$ cat config.mk
export PLATFORM = asap7
export DESIGN_NAME = regfile_2r1w_sync
export DESIGN_NICKNAME = d
export VERILOG_FILES = /design/src/rtl/regfile_2r1w_sync.sv
export SDC_FILE = /design/constraint.sdc
export NUM_CORES = 1
export LEC_CHECK = 0
export BUFFER_PORTS_ARGS = -buffer_cell BUFx4_ASAP7_75t_R
export CAP_MARGIN = 5
export CORE_MARGIN = 1
export CORE_UTILIZATION = 55
export CORNER = TC
export DETAILED_ROUTE_END_ITERATION = 10
export PLACE_DENSITY = 0.84
export SLEW_MARGIN = 10
export SYNTH_ARGS = -nofsm -noshare
export SYNTH_HDL_FRONTEND = slang
export SYNTH_SLANG_ARGS = --single-unit
$ cat constraint.sdc
# times in ps, capacitances in fF
create_clock -name clk -period 755 [get_ports clk]
set_input_delay 75.5 -clock clk [delete_from_list [all_inputs] [get_ports clk]]
set_output_delay 75.5 -clock clk [all_outputs]
set_load 0.5 [all_outputs]
$ cat src/rtl/regfile_2r1w_sync.sv
// Purpose: parametrised 2-read/1-write flip-flop register file with byte-masked writes and a sequenced zero-fill engine.
// Latency: reads are registered, data and valid pulse one edge after the request; a write is visible to a same-edge read (write-first bypass).
// Backpressure: none on the ports; while Busy is high all read, write and clear requests are ignored.
//
// Ports:
//   clk, reset             - clock and synchronous active-high reset (reset starts a full clear)
//   ClearReq / Busy        - request a zero-fill when idle / high while the clear engine runs
//   WriteEn, WriteReg,
//   WriteData, WriteByteEn - write strobe, address, data and per-byte enable
//   ReadEnX, ReadRegX      - read request and address for port X (A or B)
//   ReadDataX, ReadValidX  - registered read data and its one-cycle valid pulse
module regfile_2r1w_sync #(
    parameter int DATA_W   = 16,
    parameter int DEPTH    = 8,
    parameter int ADDR_W   = 3,
    parameter int ZERO_REG = 0
) (
    input  logic                  clk,
    input  logic                  reset,
    input  logic                  ClearReq,
    output logic                  Busy,
    input  logic                  WriteEn,
    input  logic [ADDR_W-1:0]     WriteReg,
    input  logic [DATA_W-1:0]     WriteData,
    input  logic [DATA_W/8-1:0]   WriteByteEn,
    input  logic                  ReadEnA,
    input  logic [ADDR_W-1:0]     ReadRegA,
    output logic [DATA_W-1:0]     ReadDataA,
    output logic                  ReadValidA,
    input  logic                  ReadEnB,
    input  logic [ADDR_W-1:0]     ReadRegB,
    output logic [DATA_W-1:0]     ReadDataB,
    output logic                  ReadValidB
);

    localparam int NB = DATA_W / 8;
    localparam logic [ADDR_W-1:0] LAST_IDX = ADDR_W'(DEPTH - 1);

    typedef enum logic {IDLE, CLEAR} state_t;

    state_t              state, stateNext;
    logic [ADDR_W-1:0]   ClrIdx, clrIdxNext;
    logic [DATA_W-1:0]   mem [DEPTH];

    logic [DATA_W-1:0]   oldWord, mergedWord, memA, memB, rdWordA, rdWordB;
    logic                wrHit;

    assign Busy = (state == CLEAR);

    // An address is usable when it maps to a real entry and is not the
    // hardwired-zero entry. Unusable addresses drop writes and read as 0.
    function automatic logic addrOk(input logic [ADDR_W-1:0] a);
        return ({1'b0, a} < (ADDR_W + 1)'(DEPTH)) && !((ZERO_REG != 0) && (a == '0));
    endfunction

    // ---------------- clear FSM ----------------
    always_ff @(posedge clk) begin
        if (reset) begin
            state  <= CLEAR;
            ClrIdx <= '0;
        end else begin
            state  <= stateNext;
            ClrIdx <= clrIdxNext;
        end
    end

    always_comb begin
        stateNext  = state;
        clrIdxNext = ClrIdx;
        case (state)
            IDLE: begin
                if (ClearReq) begin
                    stateNext  = CLEAR;
                    clrIdxNext = '0;
                end
            end
            CLEAR: begin
                if (ClrIdx == LAST_IDX) begin
                    stateNext  = IDLE;
                    clrIdxNext = '0;
                end else begin
                    clrIdxNext = ClrIdx + ADDR_W'(1);
                end
            end
            default: begin
                stateNext  = CLEAR;
                clrIdxNext = '0;
            end
        endcase
    end

    // ---------------- array read muxes and write merge ----------------
    always_comb begin
        oldWord = '0;
        memA    = '0;
        memB    = '0;
        for (int i = 0; i < DEPTH; i++) begin
            if (WriteReg == ADDR_W'(i)) oldWord = mem[i];
            if (ReadRegA == ADDR_W'(i)) memA    = mem[i];
            if (ReadRegB == ADDR_W'(i)) memB    = mem[i];
        end
        mergedWord = oldWord;
        for (int b = 0; b < NB; b++) begin
            if (WriteByteEn[b]) mergedWord[8*b +: 8] = WriteData[8*b +: 8];
        end
    end

    // A ClearReq edge drops the write that accompanies it.
    assign wrHit = !Busy && !ClearReq && WriteEn && addrOk(WriteReg);

    // Write-first: a read of the word being written sees the merged result.
    always_comb begin
        rdWordA = '0;
        rdWordB = '0;
        if (addrOk(ReadRegA)) rdWordA = (wrHit && (ReadRegA == WriteReg)) ? mergedWord : memA;
        if (addrOk(ReadRegB)) rdWordB = (wrHit && (ReadRegB == WriteReg)) ? mergedWord : memB;
    end

    // Storage has no reset of its own; reset starts the clear engine which
    // zero-fills it one entry per edge.
    always_ff @(posedge clk) begin
        if (!reset) begin
            for (int i = 0; i < DEPTH; i++) begin
                if (Busy && (ClrIdx == ADDR_W'(i))) begin
                    mem[i] <= '0;
                end else if (wrHit && (WriteReg == ADDR_W'(i))) begin
                    mem[i] <= mergedWord;
                end
            end
        end
    end

    // ---------------- registered read ports ----------------
    always_ff @(posedge clk) begin
        if (reset) begin
            ReadDataA  <= '0;
            ReadValidA <= 1'b0;
            ReadDataB  <= '0;
            ReadValidB <= 1'b0;
        end else begin
            ReadValidA <= !Busy && ReadEnA;
            ReadValidB <= !Busy && ReadEnB;
            if (!Busy && ReadEnA) ReadDataA <= rdWordA;
            if (!Busy && ReadEnB) ReadDataB <= rdWordB;
        end
    end

endmodule

### Word level (Yosys, flattened, before mapping)

Memories as Yosys holds them, arrays and structs flattened.
Index checks and enable logic that the tools add are counted.

* register bits after elaboration: 38
* memories: 1
* word-level logic and storage cells: 202
* output and inout port bits: 35
* bits in writable memories: 128
* input bits: 33

Memory list
* mem: words 8, bits a word 16, read ports 8, clocked after Yosys merged registers in 0, write ports 1, RTL line 43 `logic [DATA_W-1:0] mem [DEPTH];`

* bitwise gates (word level): 9
* reduce and logical (&&, ||, !) cells: 35
* add/sub/neg operators: 1
* equal/unequal tests: 31
* multiplexer cells: 119

Operators with widths (number)
* $mux W16: 41
* $reduce_or A16 Y1: 7
* $mux W1: 65
* $eq A3 B3 Y1 const B: 16
* $mux W3: 9
* $eq A3 B2 Y1 const B: 8
* $logic_and A1 B1 Y1: 22
* $mux W8: 2
* $eq A3 B1 Y1 const B: 4
* $logic_not A3 Y1: 4
* $or A1 B1 Y1: 8
* $eq A3 B3 Y1: 2
* $pmux W3 S2: 1
* $add A3 B1 Y3 const B: 1
* $logic_not A1 Y1: 2
* $ne A2 B2 Y1 const B: 1
* $pmux W1 S2: 1
* $not A1 Y1: 1

### Depth between registers and ports, before layout

Gate-level depths: netlist (run 1).

* word-level depth: 18
* mapped depth: 10
* mapped depth without buffers: 6

### Worst setup path before layout (run 1)

OpenSTA, ideal clock, no wires.

* kind: input -> register
* start: input port WriteReg[0]
* end: register ReadDataA[14]
* data required time: 734.7 ps
* slack: 435.0 ps
* arrival time: 299.7 ps
* buffers on the path: 4
* cell stages on the path: 10
* cells stage by stage: BUFx6f -> INVx2 -> BUFx4f -> BUFx4f -> OR3x1 -> AO21x1 -> AO32x1 -> BUFx3 -> AO221x1 -> NOR2x1

* longest elaborated chain between the ends: 11

RTL lines
* from (decl): RTL line 23 `input logic [ADDR_W-1:0] WriteReg,`
* $logic_not A3 Y1: RTL line 98 `if (WriteReg == ADDR_W'(i)) oldWord = mem[i];`
* $mux W16 (8 in a row): RTL line 98
* $mux W8: RTL line 104 `if (WriteByteEn[b]) mergedWord[8*b +: 8] = WriteData[8*b +: 8];`
* $mux W16 (*): RTL line 115 `if (addrOk(ReadRegA)) rdWordA = (wrHit && (ReadRegA == WriteReg)) ? mergedWord : memA;`
* to (signal assigned): RTL line 143 `if (!Busy && ReadEnA) ReadDataA <= rdWordA;`
* to (decl): RTL line 28 `output logic [DATA_W-1:0] ReadDataA,`

Mark *: on every way between the ends. The rest lies on a longest branch, timed or not.
A chain may end at the register's enable or synchronous reset.

### Worst setup path after layout (run 1)

* start: input port WriteReg[0]
* end: memory mem[7][11], in the netlist mem[1][59]

* longest elaborated chain between the ends: 18

RTL lines (RTL line)
* $logic_not A3 Y1: 98, 126
* $mux W16 (8 in a row): 98
* $mux W8: 104
* $mux W16 (no source line) (8 in a row)
* to (decl): 43

Parallel ways exist; a longest one is shown, timed or not.

==> results of run 1 <==
-- critical path, cell delays in order --
cell and delay [ps]:
BUFx4 47, INVx2 76, OR3x1 80, OA21x2 41
OA211x2 37, AO22x1 69, OAI22x1 28
-- path summary, 6_finish.rpt --
kind                                   from            to  slack, ps  depth (start not counted)
worst max-delay path            WriteReg[0]    mem[1][59]        327                          7
worst min-delay path                  reset  ReadDataA[9]         31                          2
worst max register to register         Busy    mem[1][30]        360                          5
worst min register to register    mem[1][1]     mem[1][1]         53                          1
-- Yosys cell counts, drive strengths merged (3+ instances only) --
master	n	area, µm²
NAND2	102	9.21
OA22	48	7.00
AO32	30	3.50
XOR2	6	0.962
AOI21	3	0.350
OA211	84	9.80
OAI22	138	20.1
AND2	39	3.41
OAI21	7	0.816
AO21	84	7.35
NOR2	29	2.60
OR4	17	1.74
OR5	3	0.350
AO221	7	1.02
OR2	19	1.66
DFFHQN	166	48.4
AOI211	23	4.02
AND4	15	1.53
AO22	17	2.23
OA21	23	2.35
OR3	54	4.72
INV	144	6.31
BUF	116	10.1
AND3	21	1.85
-- cells by family after synthesis --
group	after synthesis	share of synthesized area [%]
buffers and inverters	260	10.8
AND/OR/NAND/NOR	300	17.9
AO/OA/AOI/OAI	467	38.8
XOR/XNOR	6	0.633
flip-flops	166	31.8
-- per-layer routing --
layer	part of all wire, %	vias up	global-route usage [%]
M4	19	141	5.96
M6	0.17	0	0
M3	47	1391	28.5
M1	-	4303	-
M5	3.0	8	3.23
M7	0	-	0
M2	31	6493	32.9
-- registers in the layout, indices dropped and copies added, names as in the netlist --
register and count:
ReadDataB 16, ReadDataA 16, mem 128, ReadValidB 1, Busy 1, ReadValidA 1
ClrIdx 3
-- power by group --
group          total, W  switching, W  internal, W
combinational  0.000171     0.0000884    0.0000829
sequential     0.000384     0.0000548     0.000329
clock          0.000247      0.000127     0.000121
-- through the flow --
| stage | util [%] | setup slack, ps |
|---|---|---|
| floorplan | - | 435 |
| CTS | 58.5 | 355 |
| global placement | 55.9 | 281 |
| global route | 58.5 | 334 |
| finish | 58.5 | 327 |
| detailed placement | 55.9 | 274 |
-- final cells by class --
class	instances	area, µm²	area share (%)
Inverter	144	6.31	3.95
Tap cell	122	3.56	2.23
Multi-Input combinational cell	773	87.2	54.6
Clock buffer	18	3.81	2.38
Sequential cell	166	48.4	30.3
Clock inverter	14	3.38	2.12
Timing Repair Buffer	70	7.10	4.45
==> run_results.csv, run 1 <==
group,metric,value,unit
power_and_ir_drop,power,0.000802,W
synthesis,synth_cells,1199,
routing,vias,12300,
timing,hold_violations,0,
hold_path,hold_path.class,"in2reg",
synthesis,synth_area,152,µm²
floorplanning,die_area,347,µm²
clock_network,htree_levels,4,
final_layout,final_cells,1307,
placed_design,place_inst,1275,
final_layout,final_cell_mix,"DFFHQNx1, INVx1, OAI22x1, NAND2x1",
final_layout,layout_commonest_cell,"DFFHQNx1",
critical_path,path_max_fanout,46,
placed_design,portBuffers,67,
synthesis,synthFlopType,"DFFHQNx1",
clock_network,clk_latency,90,ps
routing,drc,0,
final_layout,final_nets,1205,
routing,antenna_left,0,
timing,whs,31.3,ps
timing,rsz0062_at_grt,"false",
final_layout,diodes,0,
routing,drt-m2-wl,1290,µm
clock_network,clkTransAtPathRegs,20,ps
critical_path,startpoint_type,"input port",
routing,post_drt_wl_per_cell,3.23,µm
routing,m4WireLength,807,µm
timing,final.setup.tns,0,ps
timing,fmax,2340,MHz
clock_network,ctsHoldBuffers,0,
placed_design,placed_area,153,µm²
clock_network,root_buffer,"BUFx4",
routing,wl_m3,1980,µm
placed_design,gp_congestion,0.619,
timing,fin_worst_skew,6.77,ps
clock_network,numCtsBuffers,17,
clock_network,cts.repair.resized,0,
power_and_ir_drop,power_density,5020,mW/mm²
floorplanning,rows,61,
final_layout,drive_above_1_share,27.9,%
global_routing,grt_start_max_net_pins,52,
routing,routed_wl,4220,µm
synthesis,syn_avg_cell_area,0.127,µm²
synthesis,synth-async-reset-ratio,0,%
global_routing,grt.total_usage,14.4,%
synthesis,synth.distinct_cells,36,
final_layout,area_growth,5.08,%
global_routing,grt_pass1_wl,6130,µm
timing,slew_viol_final,0,
floorplanning,pin_count,68,
placed_design,dp_hpwl,2850,µm
critical_path,required,818,ps
final_layout,num-fill-cells,1321,
final_layout,final_area,160,µm²
job,maxCapViolCount,0,
clock_network,cts_max_path_buffers,2,
synthesis,seq_area_frac_synth,31.8,%
timing,maxSlewHeadroom,15.2,%
routing,drt_iter0_drc,435,
synthesis,synth.net_count,1232,
critical_path,cp-end-kind,"register",
clock_network,cts_setup_buffers,0,
critical_path,arrival,491,ps
floorplanning,die_height,18.6,µm
timing,setup_viol,0,
timing,min_period_over_period,56.7,%
global_routing,grt_pass1_vias,10300,
power_and_ir_drop,vdd_drop_max,0.00300,V
synthesis,ys_seq_elements,166,
routing,firstDrtPassIters,4,
power_and_ir_drop,power.leakage,142,nW
timing,tightest_slew,271,ps
critical_path,path_class,"in2reg",
synthesis,ys_warn_count,1,
clock_network,cts.sinks,166,
floorplanning,initial_core_util,55.7,%
timing,layout_min_cycle_time,428,ps
routing,via_per_inst,9.44,
outcome,outcome,"completed",
floorplanning,coreArea,273,µm²
floorplanning,fp.dieW,18.6,µm
global_routing,gr-total-overflow,0,
clock_network,cts_tree,"built",
Power figures use the tool's default switching activity.
==> run 2, diff against run 1 <==
Clock period 755 ps to 430 ps, I/O delays scaled along.
==> run 2 against run 1 <==
Net effect: sequential cell count unchanged; global-route usage is 0.19 points higher; non-clock buffer count is 35 higher; critical path type is now reg2reg; cell count up 2.7%; sequential power rose by 75%; die area unchanged; highest routed layer unchanged; worst setup slack worse by 250 ps; core utilization up 0.97 points; critical path depth is 3 lower; sequential share of layout area shrank 0.50 points.
==> run_results.csv, run 2 (synthesis gave the netlist of run 1 again) <==
group,metric,value,unit
floorplanning,die_area,347,µm²
timing,layout_min_cycle_time,349,ps
routing,drc,0,
clock_network,clkTransAtPathRegs,17,ps
clock_network,clk_latency,89,ps
routing,via_per_inst,9.27,
routing,vias,12400,
hold_path,hold_depth,3,
outcome,outcome,"completed",
placed_design,portBuffers,67,
clock_network,numCtsBuffers,17,
clock_network,cts.repair.resized,0,
clock_network,cts_max_path_buffers,2,
critical_path,path_max_fanout,16,
power_and_ir_drop,power.leakage,148,nW
clock_network,ctsHoldBuffers,0,
clock_network,cts.sinks,166,
critical_path,required,506,ps
final_layout,diodes,0,
timing,fin_worst_skew,7.09,ps
timing,whs,9.01,ps
clock_network,cts_tree,"built",
critical_path,r2r-end,"mem[0][58]",
global_routing,grt_pass1_wl,6240,µm
final_layout,drive_above_1_share,30.0,%
final_layout,num-fill-cells,1353,
routing,firstDrtPassIters,4,
floorplanning,die_height,18.6,µm
timing,min_period_over_period,81.2,%
global_routing,grt.total_usage,14.6,%
final_layout,final_nets,1240,
hold_path,hold_path.class,"in2reg",
timing,maxSlewHeadroom,29.9,%
hold_path,whs_endpoint,"mem[1][38]",
timing,tightest_slew,224,ps
power_and_ir_drop,vdd_drop_max,0.00466,V
timing,final.setup.tns,0,ps
final_layout,layout_commonest_cell,"DFFHQNx1",
floorplanning,rows,61,
clock_network,root_buffer,"BUFx4",
floorplanning,coreArea,273,µm²
timing,rsz0062_at_grt,"false",
routing,post_drt_wl_per_cell,3.19,µm
final_layout,largest_reg_flops,128,
critical_path,r2r-start,"Busy",
critical_path,arrival,425,ps
final_layout,multi_input_comb_area,87.2,µm²
final_layout,regMostFlops,"mem",
critical_path,startpoint_type,"register",
critical_path,max_stage_delay,112,ps
floorplanning,pin_count,68,
placed_design,dp_hpwl,2990,µm
global_routing,grt_start_max_net_pins,35,
routing,routed_wl,4280,µm
job,maxCapViolCount,0,
routing,antenna_left,0,
clock_network,cts_setup_buffers,0,
routing,drt_iter0_drc,335,
critical_path,r2r_setup_slack,81,ps
final_layout,area_growth,6.83,%
timing,setup_viol,0,
critical_path,cp_slowest_cell,"AO32x1",
critical_path,reg2regPathDepth,4,
hold_path,hp-start,"WriteData[6]",
power_and_ir_drop,power_density,9030,mW/mm²
floorplanning,fp.dieW,18.6,µm
final_layout,reg_top3,"mem: 128 flops, ReadDataA: 16 flops, ReadDataB: 16 flops",
placed_design,gp_congestion,0.635,
timing,fmax,2860,MHz
final_layout,seq_area,48.4,µm²
critical_path,worstPathCellList,"INVx1 -> AND3x1 -> AO32x1 -> OAI22x1",
critical_path,path_class,"reg2reg",
final_layout,final_cell_mix,"DFFHQNx1, INVx1, OAI22x1, NAND2x1",
global_routing,gr-total-overflow,0,
timing,slew_viol_final,0,
floorplanning,initial_core_util,55.7,%
critical_path,cp-end-kind,"register",
clock_network,htree_levels,4,
timing,hold_violations,0,
global_routing,grt_pass1_vias,10700,
run 2: cell types whose count changed in the layout (fill, tap and decap cells not counted), sizes merged:
cell     delta
CKINVDC     -7
BUF        +42
run 2: critical path: cells and delay by family, from the launching register on:
kind	cells	cell delay (ps)
flip-flops	1	88
AND/OR/NAND/NOR	1	45
AO/OA/AOI/OAI	2	142
buffers and inverters	1	45
run 2: layout make-up:
| cell class | count | area share [%] |
|---|---|---|
| well taps | 122 | 2.19 |
| inverters | 144 | 3.89 |
| clock inverters | 7 | 0.584 |
| clock buffers | 25 | 3.52 |
| flip-flops and latches | 166 | 29.8 |
| repair buffers | 105 | 6.33 |
| multi-input cells | 773 | 53.7 |
run 2: worst max-delay path by stage:
stage / startpoint / endpoint / slack, ps
2_1_floorplan: WriteReg[0] / ReadDataA[14] / 143
3_3_place_gp: WriteReg[0] / ReadDataA[11] / 62
3_5_place_dp: WriteReg[0] / ReadDataA[11] / 59
4_1_cts: Busy / mem[0][43] / 88
5_1_grt: Busy / mem[0][58] / 78
6_report: Busy / mem[0][58] / 81
run 2: per-layer routing:
layer / routed length [µm] / global-route usage, %
M5: 144 / 3.74
M4: 816 / 6.57
M7: 0 / 0
M2: 1300 / 32.3
M3: 2010 / 29.0
M6: 4 / 0
run 2: stage by stage:
stage | setup WS (ps) | cells | power, W | util, % | instance area [µm²]
2_1_floorplan | 143 | 1199 | 0.000939 | - | 152
3_3_place_gp | 62.4 | 1310 | 0.000982 | 57.0 | 156
3_5_place_dp | 58.6 | 1310 | 0.000986 | 57.0 | 156
4_1_cts | 87.8 | 1342 | 0.00145 | 59.5 | 162
5_1_grt | 78.0 | 1342 | 0.00149 | 59.5 | 162
6_report | 80.9 | 1342 | 0.00147 | 59.5 | 162
run 2: power breakdown:
group,leakage (nW),switching [W],internal [W]
clock,9.65,0.000194,0.000291
combinational,102,0.000158,0.000151
sequential,36.8,0.0000947,0.000578
total,148,0.000446,0.00102
==> run 3, diff against run 2 <==
Clock period 430 ps to 330 ps, I/O delays scaled along.
==> run 3 against run 2 <==
Net effect: clock-buffer cell count fell by 2; largest cell class unchanged; highest routed layer unchanged; global-route usage shrank 0.15 points; first-iteration DRC count rose by 23%.
==> run_results.csv, run 3 (synthesis gave the netlist of run 1 again) <==
group,metric,value,unit
power_and_ir_drop,p_int,0.00128,W
critical_path,r2r_setup_slack,30,ps
hold_path,whs_endpoint,"ReadDataA[8]",
clock_network,cts.sinks,166,
power_and_ir_drop,seqPwrFrac,47.0,%
clock_network,clk_latency,88,ps
final_layout,diodes,0,
clock_network,cts_tree,"built",
timing,layout_min_cycle_time,300,ps
routing,via_per_inst,9.12,
timing,tightest_slew,130,ps
hold_path,hold_path.class,"in2reg",
timing,setup_viol,0,
clock_network,root_buffer,"BUFx4",
placed_design,pre_cts_slack,6.30,ps
timing,fin_worst_skew,5.76,ps
critical_path,r2r-start,"Busy",
global_routing,grt.total_usage,14.4,%
clock_network,cts_max_path_buffers,2,
global_routing,grt_start_max_net_pins,34,
final_layout,area_growth,8.76,%
clock_network,numCtsBuffers,17,
power_and_ir_drop,net-switching-power,0.000584,W
hold_path,hp-start,"WriteData[8]",
floorplanning,die_area,347,µm²
critical_path,arrival,376,ps
routing,firstDrtPassIters,6,
timing,min_period_over_period,90.8,%
timing,fmax,3340,MHz
routing,routed_wl,4210,µm
final_layout,drive_above_1_share,31.8,%
power_and_ir_drop,combinationalPowerShare,22.4,%
timing,slew_viol_final,0,
timing,hold_violations,0,
floorplanning,fp.dieW,18.6,µm
global_routing,grt_pass1_wl,6190,µm
critical_path,reg2regPathDepth,7,
floorplanning,die_height,18.6,µm
timing,fin_ws,30.4,ps
final_layout,regMostFlops,"mem",
critical_path,path_max_fanout,16,
critical_path,cp-startpoint,"Busy",
floorplanning,pin_count,68,
power_and_ir_drop,power,0.00187,W
clock_network,cts.repair.resized,0,
final_layout,final_cell_mix,"DFFHQNx1, INVx1, OAI22x1, NAND2x1",
floorplanning,coreArea,273,µm²
routing,wl_m3,1960,µm
critical_path,startpoint_type,"register",
power_and_ir_drop,vdd_drop_max,0.00669,V
power_and_ir_drop,power.leakage,152,nW
critical_path,path_class,"reg2reg",
job,maxCapViolCount,0,
placed_design,portBuffers,67,
power_and_ir_drop,power_frac_clock,30.6,%
final_layout,final_nets,1272,
timing,rsz0062_at_grt,"false",
timing,final.setup.tns,0,ps
routing,vias,12500,
final_layout,reg_top3,"mem: 128 flops, ReadDataA: 16 flops, ReadDataB: 16 flops",
critical_path,cp-end-kind,"register",
routing,m4WireLength,815,µm
final_layout,largest_reg_flops,128,
clock_network,htree_levels,4,
critical_path,required,406,ps
routing,drt_iter0_drc,412,
global_routing,grt_pass1_vias,10700,
floorplanning,rows,61,
routing,antenna_left,0,
routing,drc,0,
timing,maxSlewHeadroom,59.3,%
floorplanning,initial_core_util,55.7,%
routing,drt-m2-wl,1300,µm
clock_network,clkTransAtPathRegs,18,ps
placed_design,dp_hpwl,3070,µm
power_and_ir_drop,power_density,11300,mW/mm²
outcome,outcome,"completed",
routing,highest_layer,"M6",
routing,post_drt_wl_per_cell,3.07,µm
hold_path,hold_depth,4,
global_routing,gr-total-overflow,0,
critical_path,r2r-end,"mem[0][9]",
final_layout,layout_commonest_cell,"DFFHQNx1",
power_and_ir_drop,swShare,31.3,%
placed_design,gp_congestion,0.645,
run 3: worst max-delay path, stage by stage, from the launching register on:
cell and delay [ps]:
DFFHQNx1 61, BUFx3 29, INVx1 23, AND3x1 44, AND3x1 29, INVx1 14, NAND2x2 51, OAI22x1 24
run 3: final cells by class:
type	instances	area [µm²]
Timing Repair Buffer	137	13.7
Inverter	144	6.31
Sequential cell	166	48.4
Fill cell	1297	108
Clock inverter	9	1.33
Clock buffer	23	4.80
Tap cell	122	3.56
Multi-Input combinational cell	773	87.2
run 3: stage by stage:
stage               cell area (µm²)  hold slack [ps]  std cells  utilization [%]
CTS                             165            0.117       1373             60.5
detailed placement              159             53.0       1340             58.3
finish                          165             2.70       1374             60.5
global route                    165            0.153       1374             60.5
floorplan                       152             51.3       1199                -
global placement                159             52.7       1340             58.3
run 3: worst max path at each step:
stage	to	slack, ps
2_1_floorplan	ReadDataA[14]	53
4_1_cts	mem[0][13]	38
5_1_grt	mem[0][9]	26
6_report	mem[0][9]	30
3_3_place_gp	ReadDataB[5]	15
3_5_place_dp	ReadDataB[5]	6
run 3: power groups by stage:
stage	sequential, W	clock (W)	combinational [W]
after global placement	0.000894	0	0.000400
after floorplan	0.000877	0	0.000346
after global routing	0.000881	0.000588	0.000428
after CTS	0.000875	0.000567	0.000408
after detailed placement	0.000895	0	0.000405
final	0.000877	0.000571	0.000417
run 3: per-layer routing:
layer  global-route usage [%]  vias to the layer above
M7                          0                        -
M3                       28.2                     1388
M6                          0                        0
M5                       3.49                        4
M2                       33.0                     6564
M1                          -                     4437
M4                       6.22                      140
run 3: timing repair:
item                                    in CTS  in global routing
hold endpoints to repair                     2                  2
endpoints found under the setup margin       0                  0
hold buffers                                 1                  1
setup buffers                                0                  0
